$ cat config.mk
export PLATFORM = asap7
export DESIGN_NAME = fetch_unit
export DESIGN_NICKNAME = d
export VERILOG_FILES = /design/src/rtl/fetch_unit.sv
export SDC_FILE = /design/constraint.sdc
export NUM_CORES = 1
export LEC_CHECK = 0
export BUFFER_PORTS_ARGS = -buffer_cell BUFx2_ASAP7_75t_R
export CAP_MARGIN = 20
export CORE_ASPECT_RATIO = 1.2
export CORE_MARGIN = 1.2
export CORE_UTILIZATION = 47
export CORNER = WC
export CTS_BUF_LIST = BUFx4_ASAP7_75t_R BUFx8_ASAP7_75t_R
export CTS_CLUSTER_DIAMETER = 30
export DETAILED_ROUTE_END_ITERATION = 8
export PLACE_DENSITY = 0.72
export SLEW_MARGIN = 15
export SYNTH_ARGS = -nofsm -noshare
export SYNTH_HDL_FRONTEND = slang
export SYNTH_SLANG_ARGS = --single-unit
export TNS_END_PERCENT = 100
$ cat constraint.sdc
# times in ps, capacitances in fF
create_clock -name CLK -period 695 [get_ports CLK]
set_input_delay 34.75 -clock CLK [delete_from_list [all_inputs] [get_ports CLK]]
set_output_delay 34.75 -clock CLK [all_outputs]
set_load 1 [all_outputs]
$ cat src/rtl/fetch_unit.sv
// PC register and fetch sequencer (IDLE/RUN/HALT) feeding the instruction ROM address.
// Optional one-entry call/return link register is built when FETCH_LINK_EN is defined.
module fetch_unit #(
    parameter int ADDR_W = 8,
    parameter int CNT_W  = 16
) (
    input  logic              CLK,
    input  logic              Reset,
    input  logic              Start,
    input  logic [ADDR_W-1:0] StartAddr,
    input  logic              Halt,
    input  logic              Stall,
    input  logic              BranchEn,
    input  logic              BranchRel,
    input  logic [ADDR_W-1:0] Target,
    input  logic              Call,
    input  logic              Ret,
    output logic [ADDR_W-1:0] Address,
    output logic              Valid,
    output logic              Done,
    output logic [CNT_W-1:0]  CycleCount
);

    typedef enum logic [1:0] {
        IDLE = 2'd0,
        RUN  = 2'd1,
        HALT = 2'd2
    } state_t;

    state_t            state, state_next;
    logic [ADDR_W-1:0] pc, pc_next;
    logic [CNT_W-1:0]  cnt, cnt_next;
    logic [ADDR_W-1:0] pc_inc;

`ifdef FETCH_LINK_EN
    logic [ADDR_W-1:0] link, link_next;
`else
    logic unused_link_ctrl;
    assign unused_link_ctrl = Call ^ Ret;
`endif

    assign pc_inc     = pc + ADDR_W'(1);
    assign Address    = pc;
    assign CycleCount = cnt;

    always_ff @(posedge CLK) begin
        if (Reset) begin
            state <= IDLE;
            pc    <= '0;
            cnt   <= '0;
`ifdef FETCH_LINK_EN
            link  <= '0;
`endif
        end else begin
            state <= state_next;
            pc    <= pc_next;
            cnt   <= cnt_next;
`ifdef FETCH_LINK_EN
            link  <= link_next;
`endif
        end
    end

    // Valid/Done depend only on the state register; PC arithmetic wraps naturally.
    always_comb begin
        state_next = state;
        pc_next    = pc;
        cnt_next   = cnt;
        Valid      = 1'b0;
        Done       = 1'b0;
`ifdef FETCH_LINK_EN
        link_next  = link;
`endif
        case (state)
            IDLE, HALT: begin
                Done = (state == HALT);
                if (Start) begin
                    pc_next    = StartAddr;
                    cnt_next   = '0;
                    state_next = RUN;
                end
            end
            RUN: begin
                Valid = 1'b1;
                if (cnt != '1)
                    cnt_next = cnt + CNT_W'(1);
                if (Halt) begin
                    state_next = HALT;
                end else if (Stall) begin
                    pc_next = pc;
`ifdef FETCH_LINK_EN
                end else if (Ret) begin
                    pc_next = link;
                end else if (Call) begin
                    link_next = pc_inc;
                    pc_next   = Target;
`endif
                end else if (BranchEn) begin
                    pc_next = BranchRel ? (pc + Target) : Target;
                end else begin
                    pc_next = pc_inc;
                end
            end
            default: begin
                state_next = IDLE;
            end
        endcase
    end

endmodule
# Word-level counts from Yosys, hierarchy flattened

Cells that the tools add are included.

Bits of input ports: 25
Bits in registers: 26

$add $sub $neg: 3
Muxes and demuxes: 14
Reduce and logical (&&, ||, !) cells: 6
Equal/unequal tests: 8

Operators with widths:

| kind                  | count |
|---|---|
| $mux 8                | 5 |
| $mux 16               | 2 |
| $pmux 16 s2           | 1 |
| $add 16x1->16 const B | 1 |
| $ne 16x16->1 const B  | 1 |
| $pmux 8 s2            | 1 |
| $ne 2x2->1 const B    | 5 |
| $add 8x1->8 const B   | 1 |
| $add 8x8->8           | 1 |
| $mux 2                | 2 |
| $pmux 2 s2            | 1 |
| $reduce_and 4->1      | 1 |
| $reduce_and 3->1      | 1 |
| $eq 2x1->1 const B    | 1 |
| $eq 2x2->1 const B    | 1 |
| $logic_not 2->1       | 1 |
| $mux 1                | 2 |
| $reduce_and 2->1      | 1 |
| $reduce_bool 2->1     | 1 |
| $reduce_or 2->1       | 1 |

# Depth between registers and ports, before layout

Gate-level depths: netlist of the first run.

Word-level depth: 6
Mapped depth: 11
Depth with buffers taken out: 10

# Worst setup path after synthesis of the first run

No wires, ideal clock.

Path type: register -> register
From: reg cnt[3], in the netlist CycleCount[3]
To: reg cnt[12], in the netlist CycleCount[12]
Stages on the path, launching flop included: 10
Path buffers: 2
Slack: 82.2 ps
Setup time: 8.2 ps
Required time: 686.8 ps
Arrival: 604.6 ps
Cells stage by stage: DFFHQNx1 > OR5x1 > OR5x1 > OR4x1 > OAI21x1 > NAND2x1 > BUFx3 > AO21x1 > OA211x2 > BUFx3

Longest elaborated chain between the ends: 3
Elaborated cells on any way between the ends: 6
Those cells by class: 1 x add/sub; 2 x eq/ne; 2 x mux; 1 x reduce/logical

Ends and longest elaborated chain:

| element                                         | RTL line | RTL |
|---|---|---|
| start: declaration                              | 32       | `logic [CNT_W-1:0] cnt, cnt_next;` |
| start signal: assignment                        | 57       | `cnt <= cnt_next;` |
| $add 16x1->16 or $ne 16x16->1 (tied branches)   | 86, 85   |  |
| $mux 16 or $ne 2x2->1 (tied branches)           | n/a      |  |
| $pmux 16 s2 or $reduce_and 3->1 (tied branches) | n/a      |  |

Several ways; a longest one is shown, not always the timed one. The select of a mux whose other input is x is not followed.
A chain may end at the register's enable or synchronous reset.

# Final worst setup path of the first run

From: reg cnt[3], in the netlist CycleCount[3]
To: reg cnt[2], in the netlist CycleCount[2]

Longest elaborated chain between the ends: 3

Ends and longest elaborated chain:

| element                    | RTL line | RTL |
|---|---|---|
| $ne 16x16->1               | 85       | `if (cnt != '1)` |
| $ne 2x2->1 (no line)       | n/a      |  |
| $reduce_and 3->1 (no line) | n/a      |  |

Every way passes these cells.

==> results.py, run 1 <==
metrics = {
    "logic_synthesis": {
        "ys_ff_latch": 26,
        "synth_cell_types": 29,
        "synth_cells": 256,
        "synth-seq-area-share_pct": 25.9,
        "synth.cell_area_um2": 29.2,
        "yosysWarnings": 1,
        "async_flop_share_pct": 0,
        "ys.flop_type": "DFFHQNx1",
        "syn_nets": 282,
        "synth_area_per_cell_um2": 0.114,
    },
    "detailed_routing": {
        "wl_m2_um": 234,
        "finalWirelength_um": 610,
        "drtIter0Drc": 38,
        "vias": 2418,
        "detail_route.wl_per_cell_um": 1.71,
        "viasPerCell": 6.77,
        "final_antenna_net_count": 0,
        "first_pass_iters": 3,
        "wl_m4_um": 54,
        "drc": 0,
        "wl_m3_um": 286,
    },
    "critical_path": {
        "start_kind": "register",
        "r2r_cells": 8,
        "arrival_ps": 688,
        "worstPathRequired_ps": 758,
        "crit_top_cell": "OR5x1",
        "path_buf_inv": 1,
        "endpoint_kind": "register",
        "crit_cells": 8,
        "cp_top_family": "simple AND/OR/NAND/NOR gates",
        "crit_path_top_delay_cell": "DFFHQNx1",
        "setup.worst_path.class": "reg -> reg",
        "slowest_delay_ps": 107,
        "crit_chain": "OR5x1 -> OR5x1 -> OR4x1 -> OAI21x1 -> NAND2x1 -> INVx1 -> AO32x1 -> AND2x2",
        "crit_fanout": 11,
    },
    "place": {
        "port_buffers": 48,
        "place_congestion": 0.543,
        "dpl.hpwl_um": 470,
        "placed_area_um2": 33.5,
    },
    "pwr": {
        "p_leak_uw": 0.411,
        "power.net_switching_uw": 25.1,
        "power_uw": 82.7,
        "p_clk_share_pct": 20.0,
        "power_density_nw_per_um2": 2440,
        "p_comb_share_pct": 33.7,
        "p_int_uw": 57.2,
        "vdd_drop_max_uv": 775,
        "swShare_pct": 30.4,
        "seq_power_share_pct": 46.4,
    },
    "sta": {
        "finalSetupTns_ps": 0,
        "max_slew_margin_pct": 51.1,
        "rsz0062_at_grt": "false",
        "timing.fmax_mhz": 1600,
        "whs_ps": 0.547,
        "finalCritPeriodShare_pct": 89.9,
        "finClkSkew_ps": 4.44,
        "hold_viol": 0,
        "period_minus_slack_ps": 625,
        "drv_slew": 0,
        "setup_viol": 0,
        "worstMarginPinSlew_ps": 157,
    },
    "finish": {
        "antenna_cells": 0,
        "multi_input_area_um2": 18.8,
        "nNetsFinal": 323,
        "fin_area_um2": 33.9,
        "seq_area_um2": 7.58,
        "fill_cells": 331,
        "fin_util_pct": 56.9,
        "drive_above_1_share_pct": 38.6,
        "area_growth_pct": 16.1,
    },
    "grt": {
        "grt_max_degree": 20,
        "grt_pass1_wl_mm": 1.00,
        "grt_use_total_pct": 7.20,
        "grt_pass1_vias": 2281,
        "grt-ovfl-total": 0,
    },
    "cts": {
        "cts_sinks": 26,
        "clk_latency_ps": 78,
        "cts.htree.levels": 1,
        "cts_root_buf": "BUFx4",
        "cts_tree": "built",
        "cts_setup_buffers": 0,
        "numCtsBuffers": 3,
        "clk_pin_slew_ps": 42,
        "clockBufferDepth": 2,
    },
    "floorplan": {
        "num_rows": 31,
        "io_pins": 51,
        "initial_utilization_pct": 49.0,
        "core_um2": 59.7,
        "die_x_um": 9.60,
        "dieArea_um2": 106,
        "die_h_um": 11.0,
    },
    "status": {
        "status": "completed",
    },
    "min_path": {
        "hp-class": "in -> reg",
        "hold_path_depth": 3,
    },
    "run": {
        "drv_cap": 0,
    },
}
## worst min-delay path, stage by stage
cell,delay (ps)
BUFx2,24
AO21x1,30
AOI21x1,14
## metrics by stage
stage,setup WS (ps),cells
after floorplan,82.2,256
after global placement,74.4,352
after detailed placement,71.2,352
after CTS,69.9,357
after global routing,45.0,357
final,70.4,357
## state kept, by name, indices dropped and copies added, names as in the netlist
name        flops
CycleCount     16
Address         8
state           2
## synth_stat cells, types with 2 or more instances
cell / count / area (µm²)
DFFHQNx1: 26 / 7.58
INVx1: 37 / 1.62
AO22x1: 2 / 0.262
AND3x1: 10 / 0.875
AND2x2: 11 / 0.962
AO32x1: 5 / 0.583
OR5x1: 2 / 0.233
OA21x2: 9 / 0.919
AOI211x1: 2 / 0.350
AO21x1: 25 / 2.19
XNOR2x2: 12 / 1.92
OR3x1: 21 / 1.84
AND5x1: 2 / 0.233
OR4x1: 7 / 0.714
BUFx3: 2 / 0.175
NAND2x1: 15 / 1.31
OA211x2: 14 / 1.63
MAJx2: 4 / 0.525
XOR2x2: 2 / 0.321
NOR2x1: 5 / 0.437
AOI21x1: 12 / 1.40
OR2x2: 5 / 0.437
OAI21x1: 7 / 0.816
BUFx2: 14 / 1.02
## path summary, 6_finish.rpt
check	startpoint	to	slack, ps
setup / recovery	CycleCount[3]	CycleCount[2]	70
hold / removal	Start	CycleCount[15]	0.5
setup reg to reg	CycleCount[3]	CycleCount[2]	70
hold reg to reg	CycleCount[13]	CycleCount[13]	91
## what timing repair did
item | 4_1_cts | 5_1_grt
hold buffers | 2 | 0
hold endpoints to repair | 1 | 0
endpoints found under the setup margin | 0 | 0
resized for setup | 0 | 0
## placed cells by master (no fill, tap or decap)
cell / instances
BUFx2: 52
INVx1: 37
DFFHQNx1: 26
AO21x1: 25
OR3x1: 21
NAND2x1: 15
OA211x2: 14
AOI21x1: 12
XNOR2x2: 12
AND2x2: 11
AND3x1: 10
OA21x2: 9
OAI21x1: 7
OR4x1: 7
OR2x2: 5
AO32x1: 5
NOR2x1: 5
MAJx2: 4
BUFx4: 3
XOR2x2: 2
AO22x1: 2
OR5x1: 2
AOI211x1: 2
AND5x1: 2
AO222x2: 1
AO211x2: 1
AOI22x1: 1
AND4x1: 1
FAx1: 1
## cell families (layout without fill, tap and decap cells)
group | count (synthesis) | count (layout) | share of synthesized area [%]
adders and majority gates | 5 | 5 | 2.50
AOI/OAI and AO/OA | 79 | 79 | 29.8
and+or+nand+nor | 79 | 79 | 24.5
buffers and inverters | 53 | 92 | 9.63
DFF | 26 | 26 | 25.9
xor gates and xnor gates | 14 | 14 | 7.68
## power groups by stage
stage	Combinational [µW]	Sequential, µW	Clock [µW]
global placement	27.6	39.8	0
finish	27.8	38.4	16.5
floorplan	23.2	39.4	0
detailed placement	27.6	39.9	0
global route	29.3	38.5	17.6
CTS	27.9	38.4	16.6
## per-layer routing
layer  GRT usage [%]  vias up  share of wire (%)
M7                 0        -                  0
M2              15.8     1294                 38
M5              3.11        0                5.6
M3              13.9      127                 47
M6                 0        0                  0
M4              2.32       31                8.9
M1                 -      966                  -
## cell type report
class | instances | area share, %
clock buffers | 3 | 0.902
flip-flops and latches | 26 | 22.3
multi-input cells | 177 | 55.5
inverters | 37 | 4.77
repair buffers | 52 | 11.2
well taps | 62 | 5.33
Note: power is estimated with default switching activity, not from simulation.
==> inputs of run 2 (changes only) <==
--- a/config.mk
+++ b/config.mk
@@ -7,14 +7,16 @@
 export LEC_CHECK = 0
 export BUFFER_PORTS_ARGS = -buffer_cell BUFx2_ASAP7_75t_R
 export CAP_MARGIN = 20
+export CELL_PAD_IN_SITES_DETAIL_PLACEMENT = 1
+export CELL_PAD_IN_SITES_GLOBAL_PLACEMENT = 1
 export CORE_ASPECT_RATIO = 1.2
 export CORE_MARGIN = 1.2
-export CORE_UTILIZATION = 47
+export CORE_UTILIZATION = 43
 export CORNER = WC
 export CTS_BUF_LIST = BUFx4_ASAP7_75t_R BUFx8_ASAP7_75t_R
 export CTS_CLUSTER_DIAMETER = 30
 export DETAILED_ROUTE_END_ITERATION = 8
-export PLACE_DENSITY = 0.72
+export PLACE_DENSITY_LB_ADDON = 0.1
 export SLEW_MARGIN = 15
 export SYNTH_ARGS = -nofsm -noshare
 export SYNTH_HDL_FRONTEND = slang
==> results.py, run 2 (synthesized netlist as in run 1, its figures left out) <==
metrics = {
    "detailed_routing": {
        "detail_route.wl_per_cell_um": 1.82,
        "final_antenna_net_count": 0,
        "wl_m2_um": 250,
        "drtIter0Drc": 32,
        "wl_m3_um": 343,
        "vias": 2374,
        "viasPerCell": 6.58,
        "first_pass_iters": 3,
        "finalWirelength_um": 657,
        "drc": 0,
        "wl_m4_um": 35,
    },
    "sta": {
        "rsz0062_at_grt": "false",
        "worstMarginPinSlew_ps": 156,
        "finClkSkew_ps": 4.28,
        "finalCritPeriodShare_pct": 90.4,
        "finalSetupTns_ps": 0,
        "setup_viol": 0,
        "hold_viol": 0,
        "drv_slew": 0,
        "period_minus_slack_ps": 628,
        "finalWorstSetupSlack_ps": 66.9,
        "timing.fmax_mhz": 1590,
        "max_slew_margin_pct": 51.2,
    },
    "critical_path": {
        "crit_chain": "OR5x1 -> OR5x1 -> OR4x1 -> OAI21x1 -> NAND2x1 -> INVx1 -> AO32x1 -> AND2x2",
        "start_kind": "register",
        "crit_path_top_delay_cell": "DFFHQNx1",
        "worstPathRequired_ps": 758,
        "setup.worst_path.class": "reg -> reg",
        "slowest_delay_ps": 109,
        "crit_top_cell": "OR5x1",
        "arrival_ps": 691,
        "r2r_start": "CycleCount[3]",
        "crit_fanout": 11,
        "critPathLaunch": "CycleCount[3]",
        "endpoint_kind": "register",
        "r2r_cells": 8,
    },
    "finish": {
        "mostFrequentLayoutCell": "BUFx2",
        "drive_above_1_share_pct": 39.1,
        "nNetsFinal": 324,
        "area_growth_pct": 17.2,
        "final_cells": 361,
        "layout_common_cells": "BUFx2 (53), INVx1 (37), DFFHQNx1 (26), AO21x1 (25), OR3x1 (21)",
        "largest_register_ff_count": 16,
        "fill_cells": 513,
        "antenna_cells": 0,
    },
    "grt": {
        "grt_max_degree": 20,
        "grt_pass1_vias": 2355,
        "grt-ovfl-total": 0,
        "grt_pass1_wl_mm": 1.06,
        "grt_use_total_pct": 6.98,
    },
    "min_path": {
        "hold_path_depth": 3,
        "min-delay-start": "Start",
        "hp-class": "in -> reg",
    },
    "cts": {
        "clk_latency_ps": 78,
        "cts.htree.levels": 1,
        "cts_root_buf": "BUFx4",
        "cts_sinks": 26,
        "cts_tree": "built",
        "numCtsBuffers": 3,
        "clk_pin_slew_ps": 42,
        "clockBufferDepth": 2,
        "ctsResizeCount": 0,
    },
    "floorplan": {
        "core_um2": 64.4,
        "io_pins": 51,
        "num_rows": 32,
        "die_h_um": 11.4,
        "initial_utilization_pct": 45.4,
        "die_x_um": 9.92,
        "dieArea_um2": 113,
    },
    "place": {
        "port_buffers": 48,
        "dpl.hpwl_um": 523,
        "dp_cells": 355,
        "place_congestion": 0.535,
        "place_ws_ps": 68.2,
    },
    "pwr": {
        "p_leak_uw": 0.415,
        "vdd_drop_max_uv": 798,
        "power_density_nw_per_um2": 2540,
    },
    "status": {
        "status": "completed",
    },
    "run": {
        "drv_cap": 0,
    },
}
-- run 2: final timing paths --
check | slack [ps] | to
max | 67 | CycleCount[2]
min | 0.4 | CycleCount[15]
min reg2reg | 92 | CycleCount[13]
max reg2reg | 67 | CycleCount[2]
-- run 2: final cells by class --
type | instances | area, µm² | share of cell area, %
clock buffer | 4 | 0.481 | 1.41
inverter | 37 | 1.62 | 4.73
multi-input combinational | 177 | 18.8 | 55.0
sequential | 26 | 7.58 | 22.1
tap | 64 | 1.87 | 5.45
timing repair buffer | 53 | 3.86 | 11.3
-- run 2: what timing repair did --
item,in CTS,in global routing
setup buffers,0,0
hold endpoints to repair,1,0
hold buffers,2,0
-- run 2: routing by layer --
layer / track usage, % / part of all wire (%)
M5: 2.23 / 4.0
M7: 0 / 0
M4: 1.46 / 5.3
M6: 0 / 0
M3: 15.7 / 52
M2: 14.0 / 38
-- run 2: power breakdown --
group	switching (µW)	internal (µW)	leakage (µW)
sequential	1.89	36.4	0.0677
clock	10.5	9.91	0.00825
combinational	13.0	14.7	0.339
-- run 2: worst max-delay path, delay by kind of cell, from the launching register on --
kind                   cells  cell delay (ps)
AOI/OAI and AO/OA          2               82
and+or+nand+nor            5              367
buffers and inverters      1               54
DFF                        1              109
-- run 2: stage by stage --
stage          power (µW)  hold slack (ps)  util, %  area, µm²
4_1_cts              87.4            0.573     53.2       34.2
3_3_place_gp         67.7             81.1     52.2       33.6
3_5_place_dp         67.9             81.3     52.2       33.6
6_report             86.8            0.450     53.2       34.2
2_1_floorplan        62.6             48.8        -       29.2
5_1_grt              89.9             1.31     53.2       34.2
==> inputs of run 3 (changes only) <==
--- a/config.mk
+++ b/config.mk
@@ -5,13 +5,14 @@
 export SDC_FILE = /design/constraint.sdc
 export NUM_CORES = 1
 export LEC_CHECK = 0
+export ABC_CLOCK_PERIOD_IN_PS = 695
 export BUFFER_PORTS_ARGS = -buffer_cell BUFx2_ASAP7_75t_R
 export CAP_MARGIN = 20
 export CELL_PAD_IN_SITES_DETAIL_PLACEMENT = 1
 export CELL_PAD_IN_SITES_GLOBAL_PLACEMENT = 1
 export CORE_ASPECT_RATIO = 1.2
 export CORE_MARGIN = 1.2
-export CORE_UTILIZATION = 43
+export CORE_UTILIZATION = 35
 export CORNER = WC
 export CTS_BUF_LIST = BUFx4_ASAP7_75t_R BUFx8_ASAP7_75t_R
 export CTS_CLUSTER_DIAMETER = 30
==> results.py, run 3 (synthesized netlist as in run 1, its figures left out) <==
metrics = {
    "status": {
        "status": "completed",
    },
    "grt": {
        "grt_max_degree": 20,
        "grt_pass1_vias": 2449,
        "grt-ovfl-total": 0,
        "grt_use_total_pct": 6.44,
        "grt_pass1_wl_mm": 1.11,
    },
    "critical_path": {
        "arrival_ps": 694,
        "worstPathRequired_ps": 758,
        "start_kind": "register",
        "crit_fanout": 11,
        "endpoint_kind": "register",
        "setup.worst_path.class": "reg -> reg",
    },
    "cts": {
        "numCtsBuffers": 3,
        "cts.htree.levels": 1,
        "clockBufferDepth": 2,
        "cts_tree": "built",
        "clk_pin_slew_ps": 43,
        "cts_setup_buffers": 0,
        "clk_latency_ps": 79,
        "ctsResizeCount": 0,
        "cts_root_buf": "BUFx4",
        "cts_sinks": 26,
    },
    "sta": {
        "max_slew_margin_pct": 49.0,
        "drv_slew": 0,
        "finClkSkew_ps": 5.00,
        "timing.fmax_mhz": 1590,
        "finalWorstSetupSlack_ps": 64.6,
        "rsz0062_at_grt": "false",
        "hold_viol": 0,
        "worstMarginPinSlew_ps": 163,
        "finalSetupTns_ps": 0,
        "finalCritPeriodShare_pct": 90.7,
        "setup_viol": 0,
        "period_minus_slack_ps": 630,
    },
    "finish": {
        "largest_register_ff_count": 16,
        "layout_common_cells": "BUFx2 (54), INVx1 (37), DFFHQNx1 (26), AO21x1 (25), OR3x1 (21)",
        "mostFrequentLayoutCell": "BUFx2",
        "nNetsFinal": 325,
        "final_cells": 370,
        "fin_area_um2": 34.5,
        "area_growth_pct": 18.2,
        "drive_above_1_share_pct": 39.3,
        "antenna_cells": 0,
    },
    "detailed_routing": {
        "finalWirelength_um": 695,
        "final_antenna_net_count": 0,
        "drtIter0Drc": 48,
        "viasPerCell": 6.46,
        "vias": 2389,
        "detail_route.wl_per_cell_um": 1.88,
        "drc": 0,
        "first_pass_iters": 3,
    },
    "pwr": {
        "vdd_drop_max_uv": 762,
        "swShare_pct": 29.5,
        "p_leak_uw": 0.416,
        "p_comb_share_pct": 32.4,
        "p_int_uw": 61.0,
        "power_uw": 87.1,
        "seq_power_share_pct": 44.0,
        "power_density_nw_per_um2": 2520,
        "p_clk_share_pct": 23.6,
        "power.net_switching_uw": 25.7,
    },
    "place": {
        "dp_cells": 363,
        "port_buffers": 48,
        "place_ws_ps": 60.6,
        "placed_area_um2": 33.8,
        "place_congestion": 0.547,
        "dpl.hpwl_um": 543,
    },
    "floorplan": {
        "dieArea_um2": 133,
        "initial_utilization_pct": 36.4,
        "io_pins": 51,
        "die_h_um": 12.4,
        "core_um2": 80.3,
        "num_rows": 36,
        "die_x_um": 10.7,
    },
    "min_path": {
        "hp-class": "in -> reg",
    },
    "run": {
        "drv_cap": 0,
    },
}
[run 3: cell count changes in the layout (fill, tap and decap cells not counted), sizes merged]
cell,delta
BUF,+1
[run 3: power groups by stage]
stage | clock network, µW | logic [µW] | registers [µW]
6_report | 20.6 | 28.2 | 38.4
5_1_grt | 22.0 | 29.9 | 38.5
4_1_cts | 20.9 | 28.6 | 38.4
3_5_place_dp | 0 | 28.2 | 39.9
3_3_place_gp | 0 | 28.2 | 39.9
2_1_floorplan | 0 | 23.2 | 39.4
[run 3: worst paths after layout]
| path | start | end | slack, ps | cells past startpoint |
|---|---|---|---|---|
| setup reg to reg | CycleCount[3] | CycleCount[2] | 65 | 8 |
| hold / removal | Start | CycleCount[15] | 22 | 4 |
| setup / recovery | CycleCount[3] | CycleCount[2] | 65 | 8 |
| hold reg to reg | CycleCount[10] | CycleCount[10] | 93 | 1 |
[run 3: what timing repair did]
item,4_1_cts,5_1_grt
endpoints found under the hold margin,2,0
setup endpoints to repair,0,0
hold buffers,3,0
[run 3: worst max-delay path, stage by stage, from the launching register on]
cell and delay, ps:
DFFHQNx1 107, OR5x1 98, OR5x1 104, OR4x1 84
OAI21x1 33, NAND2x1 52, INVx1 55, AO32x1 50
AND2x2 30
[run 3: routing by layer]
metal | GRT usage, % | routed length, µm
M7 | 0 | 0
M6 | 0 | 0
M5 | 1.85 | 24
M4 | 1.39 | 37
M3 | 14.7 | 370
M2 | 13.0 | 262
[run 3: cell type report]
type                       count  area, µm²
fill                         575       45.8
multi-input combinational    177       18.8
sequential                    26       7.58
timing repair buffer          54       3.94
tap                           72       2.10
inverter                      37       1.62
clock buffer                   4      0.481
[run 3: metrics by stage]
| stage | utilization, % | hold WS, ps |
|---|---|---|
| finish | 43.0 | 22.1 |
| global placement | 42.1 | 81.8 |
| detailed placement | 42.1 | 81.0 |
| CTS | 43.0 | 21.5 |
| global route | 43.0 | 23.6 |
| floorplan | - | 48.8 |
